$ cat src/rtl/pid_rx_sequencer.sv
// pid_rx_sequencer: per-packet controller for the USB receive PID checker.
// Pulses start_decode after sync, captures the PID byte, waits for the checker
// under a timeout, classifies the packet, counts payload bit-cycles up to EOP and
// closes each packet with a one-cycle end_PID / result_valid pulse.
// Optional feature: define PID_SEQ_STATS_EN to add per-class result counters
// (stats_clr, ack_cnt, nak_cnt, data_cnt, err_cnt).
//
// state     | meaning
// ----------+-------------------------------------------------------------
// S_IDLE    | waiting for sync_done
// S_DECODE  | shifting PID bits in, waiting for PID_checked / eop / timeout
// S_PAYLOAD | counting payload bit-cycles until eop or length violation
// S_RELEASE | one cycle: end_PID + result_valid, result outputs updated
module pid_rx_sequencer #(
    parameter int TIMEOUT_CYC  = 16,
    parameter int MAX_PAY_BITS = 8192,
    parameter int CW           = 14
) (
    input  logic          clk,
    input  logic          rst_n,
    input  logic          sync_done,
    input  logic          s_in,
    input  logic          eop,
    input  logic          PID_checked,
    input  logic          PID_valid,
`ifdef PID_SEQ_STATS_EN
    input  logic          stats_clr,
    output logic [15:0]   ack_cnt,
    output logic [15:0]   nak_cnt,
    output logic [15:0]   data_cnt,
    output logic [15:0]   err_cnt,
`endif
    output logic          start_decode,
    output logic          end_PID,
    output logic          busy,
    output logic          result_valid,
    output logic [2:0]    result_code,
    output logic [CW-1:0] payload_bits
);

    // Timer must hold both TIMEOUT_CYC and the 8-bit capture window bound.
    localparam int TW = ($clog2(TIMEOUT_CYC + 1) > 4) ? $clog2(TIMEOUT_CYC + 1) : 4;

    localparam logic [2:0] C_ACK     = 3'd0;
    localparam logic [2:0] C_NAK     = 3'd1;
    localparam logic [2:0] C_DATA0   = 3'd2;
    localparam logic [2:0] C_DATA1   = 3'd3;
    localparam logic [2:0] C_ERR_PID = 3'd4;
    localparam logic [2:0] C_ERR_TO  = 3'd5;
    localparam logic [2:0] C_ERR_LEN = 3'd6;

    typedef enum logic [1:0] {
        S_IDLE,
        S_DECODE,
        S_PAYLOAD,
        S_RELEASE
    } state_t;

    state_t          state;
    logic [TW-1:0]   timer;
    logic [7:0]      pid_sr;
    logic [2:0]      cls;
    logic [CW-1:0]   pay_cnt;

    logic            n_known;
    logic [2:0]      n_code;
    logic [CW-1:0]   cnt_inc;
    logic            len_over;
    logic            fin;
    logic [2:0]      fin_code;
    logic [CW-1:0]   fin_bits;
    logic            go_pay;

    // Map the low PID nibble to a packet class.
    always_comb begin
        n_known = 1'b1;
        n_code  = C_ACK;
        case (pid_sr[3:0])
            4'b0010: n_code = C_ACK;
            4'b1010: n_code = C_NAK;
            4'b0011: n_code = C_DATA0;
            4'b1011: n_code = C_DATA1;
            default: n_known = 1'b0;
        endcase
    end

    // Saturating payload increment and the length-limit test on the incremented value,
    // so a violation closes the packet on the very bit-cycle that exceeds the limit.
    always_comb begin
        cnt_inc  = (pay_cnt == {CW{1'b1}}) ? pay_cnt : pay_cnt + 1'b1;
        len_over = cls[1] ? (cnt_inc > CW'(MAX_PAY_BITS)) : (cnt_inc != '0);
    end

    // Decide whether this cycle terminates the packet and with which result.
    // In DECODE eop outranks PID_checked, which outranks the timeout.
    always_comb begin
        fin      = 1'b0;
        fin_code = C_ACK;
        fin_bits = '0;
        go_pay   = 1'b0;
        case (state)
            S_DECODE: begin
                if (eop) begin
                    fin      = 1'b1;
                    fin_code = C_ERR_PID;
                end else if (PID_checked) begin
                    if (PID_valid && n_known) begin
                        go_pay = 1'b1;
                    end else begin
                        fin      = 1'b1;
                        fin_code = C_ERR_PID;
                    end
                end else if (timer == TW'(TIMEOUT_CYC)) begin
                    fin      = 1'b1;
                    fin_code = C_ERR_TO;
                end
            end
            S_PAYLOAD: begin
                if (eop) begin
                    fin      = 1'b1;
                    fin_bits = pay_cnt;
                    fin_code = (cls[1] || pay_cnt == '0) ? cls : C_ERR_LEN;
                end else if (len_over) begin
                    fin      = 1'b1;
                    fin_bits = cnt_inc;
                    fin_code = C_ERR_LEN;
                end
            end
            default: ;
        endcase
    end

    // Sequencer FSM with registered outputs.
    always_ff @(posedge clk or negedge rst_n) begin
        if (!rst_n) begin
            state        <= S_IDLE;
            timer        <= '0;
            pid_sr       <= '0;
            cls          <= C_ACK;
            pay_cnt      <= '0;
            start_decode <= 1'b0;
            end_PID      <= 1'b0;
            busy         <= 1'b0;
            result_valid <= 1'b0;
            result_code  <= '0;
            payload_bits <= '0;
        end else begin
            start_decode <= 1'b0;
            end_PID      <= 1'b0;
            result_valid <= 1'b0;
            case (state)
                S_IDLE: begin
                    if (sync_done) begin
                        state        <= S_DECODE;
                        start_decode <= 1'b1;
                        busy         <= 1'b1;
                        timer        <= '0;
                        pid_sr       <= '0;
                    end
                end
                S_DECODE: begin
                    if (timer < TW'(8)) begin
                        pid_sr <= {s_in, pid_sr[7:1]};
                    end
                    timer <= timer + 1'b1;
                    if (go_pay) begin
                        state   <= S_PAYLOAD;
                        cls     <= n_code;
                        pay_cnt <= '0;
                    end
                end
                S_PAYLOAD: begin
                    pay_cnt <= cnt_inc;
                end
                S_RELEASE: begin
                    state <= S_IDLE;
                    busy  <= 1'b0;
                end
                default: begin
                    state <= S_IDLE;
                    busy  <= 1'b0;
                end
            endcase
            if (fin) begin
                state        <= S_RELEASE;
                end_PID      <= 1'b1;
                result_valid <= 1'b1;
                result_code  <= fin_code;
                payload_bits <= fin_bits;
            end
        end
    end

`ifdef PID_SEQ_STATS_EN
    // Per-class saturating result counters; clear beats a same-cycle increment.
    always_ff @(posedge clk or negedge rst_n) begin
        if (!rst_n) begin
            ack_cnt  <= '0;
            nak_cnt  <= '0;
            data_cnt <= '0;
            err_cnt  <= '0;
        end else if (stats_clr) begin
            ack_cnt  <= '0;
            nak_cnt  <= '0;
            data_cnt <= '0;
            err_cnt  <= '0;
        end else if (result_valid) begin
            case (result_code)
                C_ACK:            if (ack_cnt  != 16'hFFFF) ack_cnt  <= ack_cnt  + 16'd1;
                C_NAK:            if (nak_cnt  != 16'hFFFF) nak_cnt  <= nak_cnt  + 16'd1;
                C_DATA0, C_DATA1: if (data_cnt != 16'hFFFF) data_cnt <= data_cnt + 16'd1;
                default:          if (err_cnt  != 16'hFFFF) err_cnt  <= err_cnt  + 16'd1;
            endcase
        end
    end
`endif

endmodule
$ cat config.mk
export PLATFORM = ihp-sg13g2
export DESIGN_NAME = pid_rx_sequencer
export DESIGN_NICKNAME = d
export VERILOG_FILES = /design/src/rtl/pid_rx_sequencer.sv
export SDC_FILE = /design/constraint.sdc
export NUM_CORES = 1
export LEC_CHECK = 0
export BUFFER_PORTS_ARGS = -buffer_cell sg13g2_buf_2
export CAP_MARGIN = 20
export CELL_PAD_IN_SITES_DETAIL_PLACEMENT = 1
export CELL_PAD_IN_SITES_GLOBAL_PLACEMENT = 1
export CORE_ASPECT_RATIO = 2
export CORE_MARGIN = 20
export CORE_UTILIZATION = 23
export CTS_CLUSTER_SIZE = 5
export DETAILED_ROUTE_END_ITERATION = 7
export GPL_ROUTABILITY_DRIVEN = 0
export PLACE_DENSITY = 0.55
export SETUP_SLACK_MARGIN = 0.5
export SLEW_MARGIN = 20
export SYNTH_ARGS = -nofsm -noshare
export SYNTH_HDL_FRONTEND = slang
export SYNTH_SLANG_ARGS = --single-unit
$ cat constraint.sdc
create_clock -name clk -period 1.33 [get_ports clk]
set_clock_uncertainty 0.05 [all_clocks]
set_input_delay 0.0665 -clock clk [delete_from_list [all_inputs] [get_ports clk]]
set_output_delay 0.0665 -clock clk [all_outputs]
set_load 0.005 [all_outputs]
# Yosys cells after proc, flatten, opt, wreduce, memory -nomap -nowiden
# Cells that the tools add are included.
dict set report op_classes {
  bitwise_logic 0
  n_eq_ne 14
  div_mod_pow 0
  reduce_logical 16
  multipliers 0
  mux 42
  n_addsub 2
  magnitude_cmp 2
  shift 0
}
# operator n
set ops {}
lappend ops {{$mux W14} 5}
lappend ops {{$pmux W14 S2} 1}
lappend ops {{$mux W3} 7}
lappend ops {{$mux W1} 16}
lappend ops {{$mux W8} 2}
lappend ops {{$pmux W8 S2} 1}
lappend ops {{$add A14 B1 Y14 const B} 1}
lappend ops {{$eq A14 B14 Y1 const B} 1}
lappend ops {{$gt A14 B14 Y1 const B} 1}
lappend ops {{$logic_not A14 Y1} 1}
lappend ops {{$reduce_bool A14 Y1} 1}
lappend ops {{$pmux W2 S3} 2}
lappend ops {{$pmux W5 S2} 1}
lappend ops {{$eq A4 B2 Y1 const B} 2}
lappend ops {{$eq A4 B4 Y1 const B} 2}
lappend ops {{$reduce_and A2 Y1} 4}
lappend ops {{$mux W2} 3}
lappend ops {{$ne A2 B2 Y1 const B} 3}
lappend ops {{$ne A3 B3 Y1 const B} 2}
lappend ops {{$pmux W3 S2} 1}
lappend ops {{$reduce_and A3 Y1} 2}
lappend ops {{$reduce_bool A2 Y1} 3}
lappend ops {{$add A5 B1 Y5 const B} 1}
lappend ops {{$eq A5 B5 Y1 const B} 1}
lappend ops {{other kinds (10)} 12}
dict set report word_totals {
  out_inout_bits 21
  rom_bits 0
  ram_bits 0
  latch_bits 0
  memories 0
  wordCells 86
  ff_bits 52
  input_bits 7
}

# Depth between registers and ports, before layout
# Gate-level depths: netlist of run 1.
dict set report depth {
  ltp_word 11
  mapped_depth 9
  depth_no_buf 6
}

# Worst setup path before layout of run 1
# Ideal clock, no wire load.
dict set report synth_timing {
  path_type {register to register}
  startpoint {register pay_cnt[1]}
  endpoint {register pay_cnt[9]}
  required_time_ps 1158
  period_less_slack_ps 1220
  setup_slack_ps 110
  path_buffers 2
  arrival_ps 1048
  setup_ps 122
  path_stages_with_launch 8
  cell_sequence {dfrbpq_1 > and4_1 > buf_4 > and3_1 > buf_2 > nand4_1 > mux2_1 > nor2b_1}
}
dict set report synth_via {
  elab_chain_cells 3
  elab_cells_between_ends 4
  classes_between {add/sub: 1; eq/ne: 1; mux: 2}
}
# item line_no
set synth_rtl {}
lappend synth_rtl {{from (decl)} 63} ;# logic [CW-1:0] pay_cnt;
lappend synth_rtl {{from (signal assigned)} 173} ;# pay_cnt <= cnt_inc;
lappend synth_rtl {{$add A14 B1 Y14 or $eq A14 B14 Y1 (tied branches)} 90} ;# cnt_inc = (pay_cnt == {CW{1'b1}}) ? pay_cnt : pay_cnt + 1'b1;
lappend synth_rtl {{$mux W14 (*)} 90}
lappend synth_rtl {{$pmux W14 S2 (*)} 151} ;# case (state)
# Every way passes the cells marked *; elsewhere a longest branch is shown, timed or not.
# A chain may end at the register's enable or synchronous reset.

# Final worst setup path of run 1
dict set report layout_timing {
  startpoint {register pay_cnt[2]}
  endpoint {register pay_cnt[5]}
}
# Same word-level chain as after synthesis.

==> results.py, run 1 <==
metrics = {
    "clock_tree": {
        "clock_path_buffers": 2,
        "cts_tree": "done",
        "numCtsBuffers": 9,
        "clock_latency_ps": 180,
        "clk_pin_slew_ps": 30,
        "htreeDepth": 3,
        "cts.sinks": 51,
        "cts_root_buffer": "buf_8",
    },
    "timing": {
        "period_share_pct": 87.5,
        "setup-violations-final": 0,
        "drv_slew": 0,
        "finalHoldViolCount": 0,
        "drv_fanout": 0,
        "tns_ps": 0,
        "fin_hold_ws_ps": 86.5,
        "tightestPinTransition_ps": 257,
        "relSlewSlack_pct": 89.8,
        "fin_crit_ps": 1160,
        "grt_setup_unrepaired": "true",
        "max_freq_mhz": 859,
    },
    "routing": {
        "via_per_inst": 6.08,
        "avgRoutedWirePerCell_um": 28.2,
        "postRouteAntennaNets": 0,
        "firstDrtPassIters": 4,
        "vias": 2916,
        "metal4WireLength_um": 724,
        "drc_errors": 0,
        "wirelength_metal2_um": 8280,
        "initialDrtViolationCount": 109,
        "wirelength_um": 13500,
        "wl_metal3_um": 4540,
    },
    "finish": {
        "num-nets-final": 483,
        "final_layout_size_suffix_gt1_share_pct": 36.5,
        "final_area_sq_mm": 0.00706,
        "diodes": 0,
        "layoutNonFillerInstCount": 480,
        "area_growth_pct": 38.6,
    },
    "synth": {
        "synth_cell_type_count": 35,
        "synth_seq_area_share_pct": 49.0,
        "yosysTopAreaCell": "dfrbpq_1",
        "synthTopCellsByArea": "dfrbpq_1, o21ai_1, nand2_1, a21oi_1, a22oi_1",
        "synth_top_area_share_pct": 49.0,
        "synth_xor_area_share_pct": 0,
        "synth_nets": 328,
        "synth.most_common_cell": "dfrbpq_1",
        "ys.flop_type": "dfrbpq_1",
        "synth_common_cells": "dfrbpq_1, o21ai_1, nand2_1, inv_1, a21oi_1",
        "synth-compound-area-share_pct": 15.9,
        "avgSynthCellArea_sq_um": 15.9,
        "synth.mux.area_fraction_pct": 2.14,
        "synth_comb_area_leader": "simple AND/OR/NAND/NOR gates",
        "synthSimpleGateAreaFrac_pct": 25.8,
        "syn_area_sq_mm": 0.00509,
        "syn_inst": 321,
        "ys_ff_latch": 51,
        "yosysWarnings": 1,
    },
    "place": {
        "hpwlAfterDp_um": 10000,
        "placed_cell_area_sq_mm": 0.00562,
        "dp.cells": 384,
        "io_buffers": 27,
    },
    "run_status": {
        "outcome": "finished clean",
    },
    "floorplan": {
        "tap-cell-count": 0,
        "initial_core_util_pct": 23.9,
        "die_area_sq_mm": 0.0364,
        "ioPinCount": 28,
        "die_h_um": 250,
        "core-area_sq_mm": 0.0214,
        "row_count": 54,
        "die_w_um": 145,
    },
    "global_route": {
        "antenna_found_initial": 0,
        "metal4_usage_pct": 0.760,
        "grt_pass1_vias": 2981,
        "grt_pass1_wl_um": 20700,
        "grt_overflow": 0,
        "track_usage_pct": 5.18,
        "grtUsagemetal2_pct": 15.2,
        "top_usage_layer": "Metal2",
        "grt_max_degree": 9,
        "gr-usage-metal3_pct": 6.09,
    },
    "pwr": {
        "total_power_mw": 6.79,
        "p_per_area_mw_per_mm2": 961,
        "power.leakage_nw": 891,
        "ir_worst_vdd_uv": 6430,
    },
    "critical_path": {
        "cp.arrival_ps": 1180,
        "reg2reg_depth": 7,
        "crit_required_ps": 1350,
        "crit_path_max_incr_delay_ps": 210,
        "cp-start-kind": "register",
        "worstSetupPathType": "reg2reg",
        "critPathMaxFanout": 5,
        "critical_path.endpoint_type": "register",
        "path_cells": "and4_2 -> and3_2 -> buf_1 -> buf_8 -> and2_1 -> a21oi_2 -> nor2b_1",
        "crit_slowest_cell": "and4_2",
    },
    "job": {
        "maxCapViolations": 0,
    },
    "min_path": {
        "hp-class": "in2async",
    },
}
metrics by stage:
step,utilization (%),setup WS [ps]
after floorplan,-,170
after global placement,26.3,83.8
after detailed placement,26.3,74.3
final,33.1,166
after CTS,31.7,185
after global routing,33.1,93.9
flip-flops by register name, summed over array words and instances (netlist names):
name and count:
busy 1, cls 2, pay_cnt 14, payload_bits 14
pid_sr 8, result_code 3, result_valid 1, start_decode 1
state 2, timer 5
final timing paths:
check | start | to | slack [ps]
hold / removal | rst_n | pay_cnt[11] | 90
min in group clk | sync_done | state[0] | 120
max in group asynchronous | rst_n | payload_bits[1] | 780
setup reg to reg | pay_cnt[2] | pay_cnt[5] | 170
setup / recovery | pay_cnt[2] | pay_cnt[5] | 170
hold reg to reg | pid_sr[0] | pid_sr[0] | 240
cell type report:
class                   instances  area, sq um
fillers                      1566        14300
flip-flops and latches         51         2540
multi-input cells             225         2470
repair buffers                164         1660
clock buffers                  10          220
inverters                      25          143
clock inverters                 5         27.2
report_power, final:
| part | switching [mW] | total [mW] | internal (mW) |
|---|---|---|---|
| clock network | 0.394 | 0.913 | 0.518 |
| logic | 1.38 | 2.74 | 1.36 |
| registers | 0.275 | 3.13 | 2.86 |
critical path: cells and delay by family (launching register included):
kind / cells / cell delay, ps
AOI/OAI and AO/OA: 1 / 60
and+or+nand+nor: 4 / 560
DFF: 1 / 200
buffers and inverters: 2 / 180
routing by layer:
| layer | share of wire (%) | vias up |
|---|---|---|
| Metal1 | - | 1495 |
| Metal5 | 0 | - |
| Metal2 | 61 | 1343 |
| Metal4 | 5.3 | 0 |
| Metal3 | 34 | 78 |
cell usage in the layout (no fill, tap or decap), types with 13 or more instances in the layout:
cell	instances
nand2_2	13
buf_8	25
dfrbpq_1	30
nand3_1	16
dfrbpq_2	21
o21ai_1	37
buf_1	82
buf_2	62
nand2_1	22
inv_1	28
a22oi_1	15
cell families (layout without fill, tap and decap cells):
kind of cell	after synthesis	in the layout
and+or+nand+nor	137	137
AOI/OAI and AO/OA	82	82
DFF	51	51
buffers and inverters	45	204
muxes	6	6
what timing repair did:
item | CTS | global route
resized for setup | 91 | 28
pin swaps | 51 | 26
hold buffers | 1 | 0
setup endpoints to repair | 49 | 51
setup buffers | 60 | 20
hold endpoints to repair | 1 | 0
Power figures use the tool's default switching activity.
==> inputs of run 2 (changes only) <==
--- a/config.mk
+++ b/config.mk
@@ -11,11 +11,11 @@
 export CELL_PAD_IN_SITES_GLOBAL_PLACEMENT = 1
 export CORE_ASPECT_RATIO = 2
 export CORE_MARGIN = 20
-export CORE_UTILIZATION = 23
+export CORE_UTILIZATION = 40
 export CTS_CLUSTER_SIZE = 5
 export DETAILED_ROUTE_END_ITERATION = 7
 export GPL_ROUTABILITY_DRIVEN = 0
-export PLACE_DENSITY = 0.55
+export PLACE_DENSITY = 0.8
 export SETUP_SLACK_MARGIN = 0.5
 export SLEW_MARGIN = 20
 export SYNTH_ARGS = -nofsm -noshare
==> results.py, run 2 (synthesis gave the netlist of run 1 again) <==
metrics = {
    "pwr": {
        "combPwrFrac_pct": 41.1,
        "ir_worst_vdd_uv": 10500,
        "swShare_pct": 31.6,
        "p_clk_share_pct": 13.4,
        "p_int_mw": 4.73,
        "power_switching_mw": 2.19,
        "p_seq_share_pct": 45.5,
        "power.leakage_nw": 327,
        "p_per_area_mw_per_mm2": 995,
    },
    "finish": {
        "diodes": 0,
        "fin_util_pct": 56.6,
        "final_layout_size_suffix_gt1_share_pct": 36.5,
        "layout_common_cells": "buf_1, buf_2, o21ai_1, dfrbpq_1, inv_1",
        "area_growth_pct": 36.4,
        "nFillCells": 854,
        "register_area_sq_mm": 0.00254,
        "layout_commonest_cell": "buf_1",
        "multi_input_area_sq_mm": 0.00246,
        "reg_top3": "pay_cnt: 14 flops, payload_bits: 14 flops, pid_sr: 8 flops",
        "num-nets-final": 473,
    },
    "critical_path": {
        "reg2reg_depth": 6,
        "cp-start-kind": "register",
        "cp.arrival_ps": 1220,
        "critPathMaxFanout": 5,
        "ff2ff_setup_slack_ps": 110,
        "r2r_start": "pay_cnt[4]",
        "crit_required_ps": 1330,
        "worstSetupPathType": "reg2reg",
        "critical_path.endpoint_type": "register",
        "r2r_end": "pay_cnt[5]",
    },
    "global_route": {
        "grt_overflow": 0,
        "antenna_found_initial": 0,
        "track_usage_pct": 8.11,
        "grt_max_degree": 9,
        "grt_pass1_wl_um": 20700,
        "grt_pass1_vias": 2953,
    },
    "clock_tree": {
        "numCtsBuffers": 9,
        "htreeDepth": 3,
        "clock_path_buffers": 2,
        "cts.sinks": 51,
        "cts_tree": "done",
        "clock_latency_ps": 180,
        "clk_pin_slew_ps": 30,
        "cts_root_buffer": "buf_8",
    },
    "routing": {
        "avgRoutedWirePerCell_um": 31.7,
        "postRouteAntennaNets": 0,
        "vias": 3184,
        "wl_metal3_um": 4790,
        "wirelength_um": 15000,
        "initialDrtViolationCount": 268,
        "metal4WireLength_um": 1820,
        "via_per_inst": 6.76,
        "drc_errors": 0,
        "wirelength_metal2_um": 8340,
        "firstDrtPassIters": 4,
    },
    "timing": {
        "finalHoldViolCount": 0,
        "drv_slew": 0,
        "drv_fanout": 0,
        "tightestPinTransition_ps": 239,
        "grt_setup_unrepaired": "true",
        "period_share_pct": 91.6,
        "relSlewSlack_pct": 90.5,
        "max_freq_mhz": 820,
        "fin_crit_ps": 1220,
        "tns_ps": 0,
        "setup-violations-final": 0,
    },
    "min_path": {
        "hp-class": "in2async",
    },
    "floorplan": {
        "core-area_sq_mm": 0.0123,
        "initial_core_util_pct": 41.5,
        "die_area_sq_mm": 0.0239,
        "ioPinCount": 28,
        "die_w_um": 120,
        "row_count": 41,
        "tap-cell-count": 0,
        "die_h_um": 200,
    },
    "job": {
        "maxCapViolations": 0,
    },
    "place": {
        "hpwlAfterDp_um": 8880,
        "io_buffers": 27,
    },
    "run_status": {
        "outcome": "finished clean",
    },
}
==> run 2: changes by cell type in the layout (fill, tap and decap cells not counted), sizes merged <==
| cell | before | now |
|---|---|---|
| buf | 173 | 164 |
==> run 2: routing by layer <==
metal	global-route usage, %	vias to the layer above	part of all wire (%)
Metal1	-	1465	-
Metal2	24.1	1509	56
Metal3	9.05	208	32
Metal4	1.42	2	12
Metal5	0	-	0.040
==> run 2: per-stage QoR <==
step	setup slack, ps	std cells	instance area (sq um)	hold slack [ps]	power [mW]
floorplan	170	321	5210	114	4.41
global placement	80.1	374	5510	191	4.90
detailed placement	31.1	374	5510	201	4.97
CTS	197	450	6620	86.3	6.51
global route	48.1	471	6950	102	7.25
finish	111	471	6950	89.4	6.92
==> run 2: critical path, cell delays in order, from the launching register on <==
cell and delay (ps):
dfrbpq_2 210, and4_2 230, nand4_1 160, buf_2 130
and2_2 100, a21oi_2 90, nor2b_2 130
==> run 2: how the worst max path moves through the flow <==
| stage | startpoint | endpoint | slack (ps) | cells after the start |
|---|---|---|---|---|
| after floorplan | pay_cnt[2] | pay_cnt[9] | 170 | 7 |
| after CTS | pay_cnt[13] | pay_cnt[3] | 200 | 6 |
| after global placement | pay_cnt[13] | pay_cnt[3] | 80 | 5 |
| final | pay_cnt[4] | pay_cnt[5] | 110 | 6 |
| after detailed placement | pay_cnt[8] | pay_cnt[3] | 30 | 5 |
| after global routing | pay_cnt[11] | pay_cnt[2] | 50 | 7 |
==> run 2: layout make-up <==
type,count,share of cell area (%)
multi-input cells,225,35.4
flip-flops and latches,51,36.5
clock inverters,5,0.392
inverters,25,2.12
clock buffers,11,3.26
repair buffers,154,22.3
==> run 2: power groups by stage <==
stage,sequential [mW],combinational [mW],clock (mW)
after floorplan,3.09,1.32,0
after global placement,3.15,1.75,0
after detailed placement,3.17,1.79,0
after CTS,3.13,2.45,0.940
after global routing,3.19,3.07,0.998
final,3.15,2.84,0.926
==> run 2: what timing repair did <==
item	CTS	global route
pin swaps	46	24
endpoints found under the hold margin	1	0
cloned	0	0
resized for setup	89	29
hold buffers	1	0
setup buffers	59	21
setup endpoints to repair	49	51
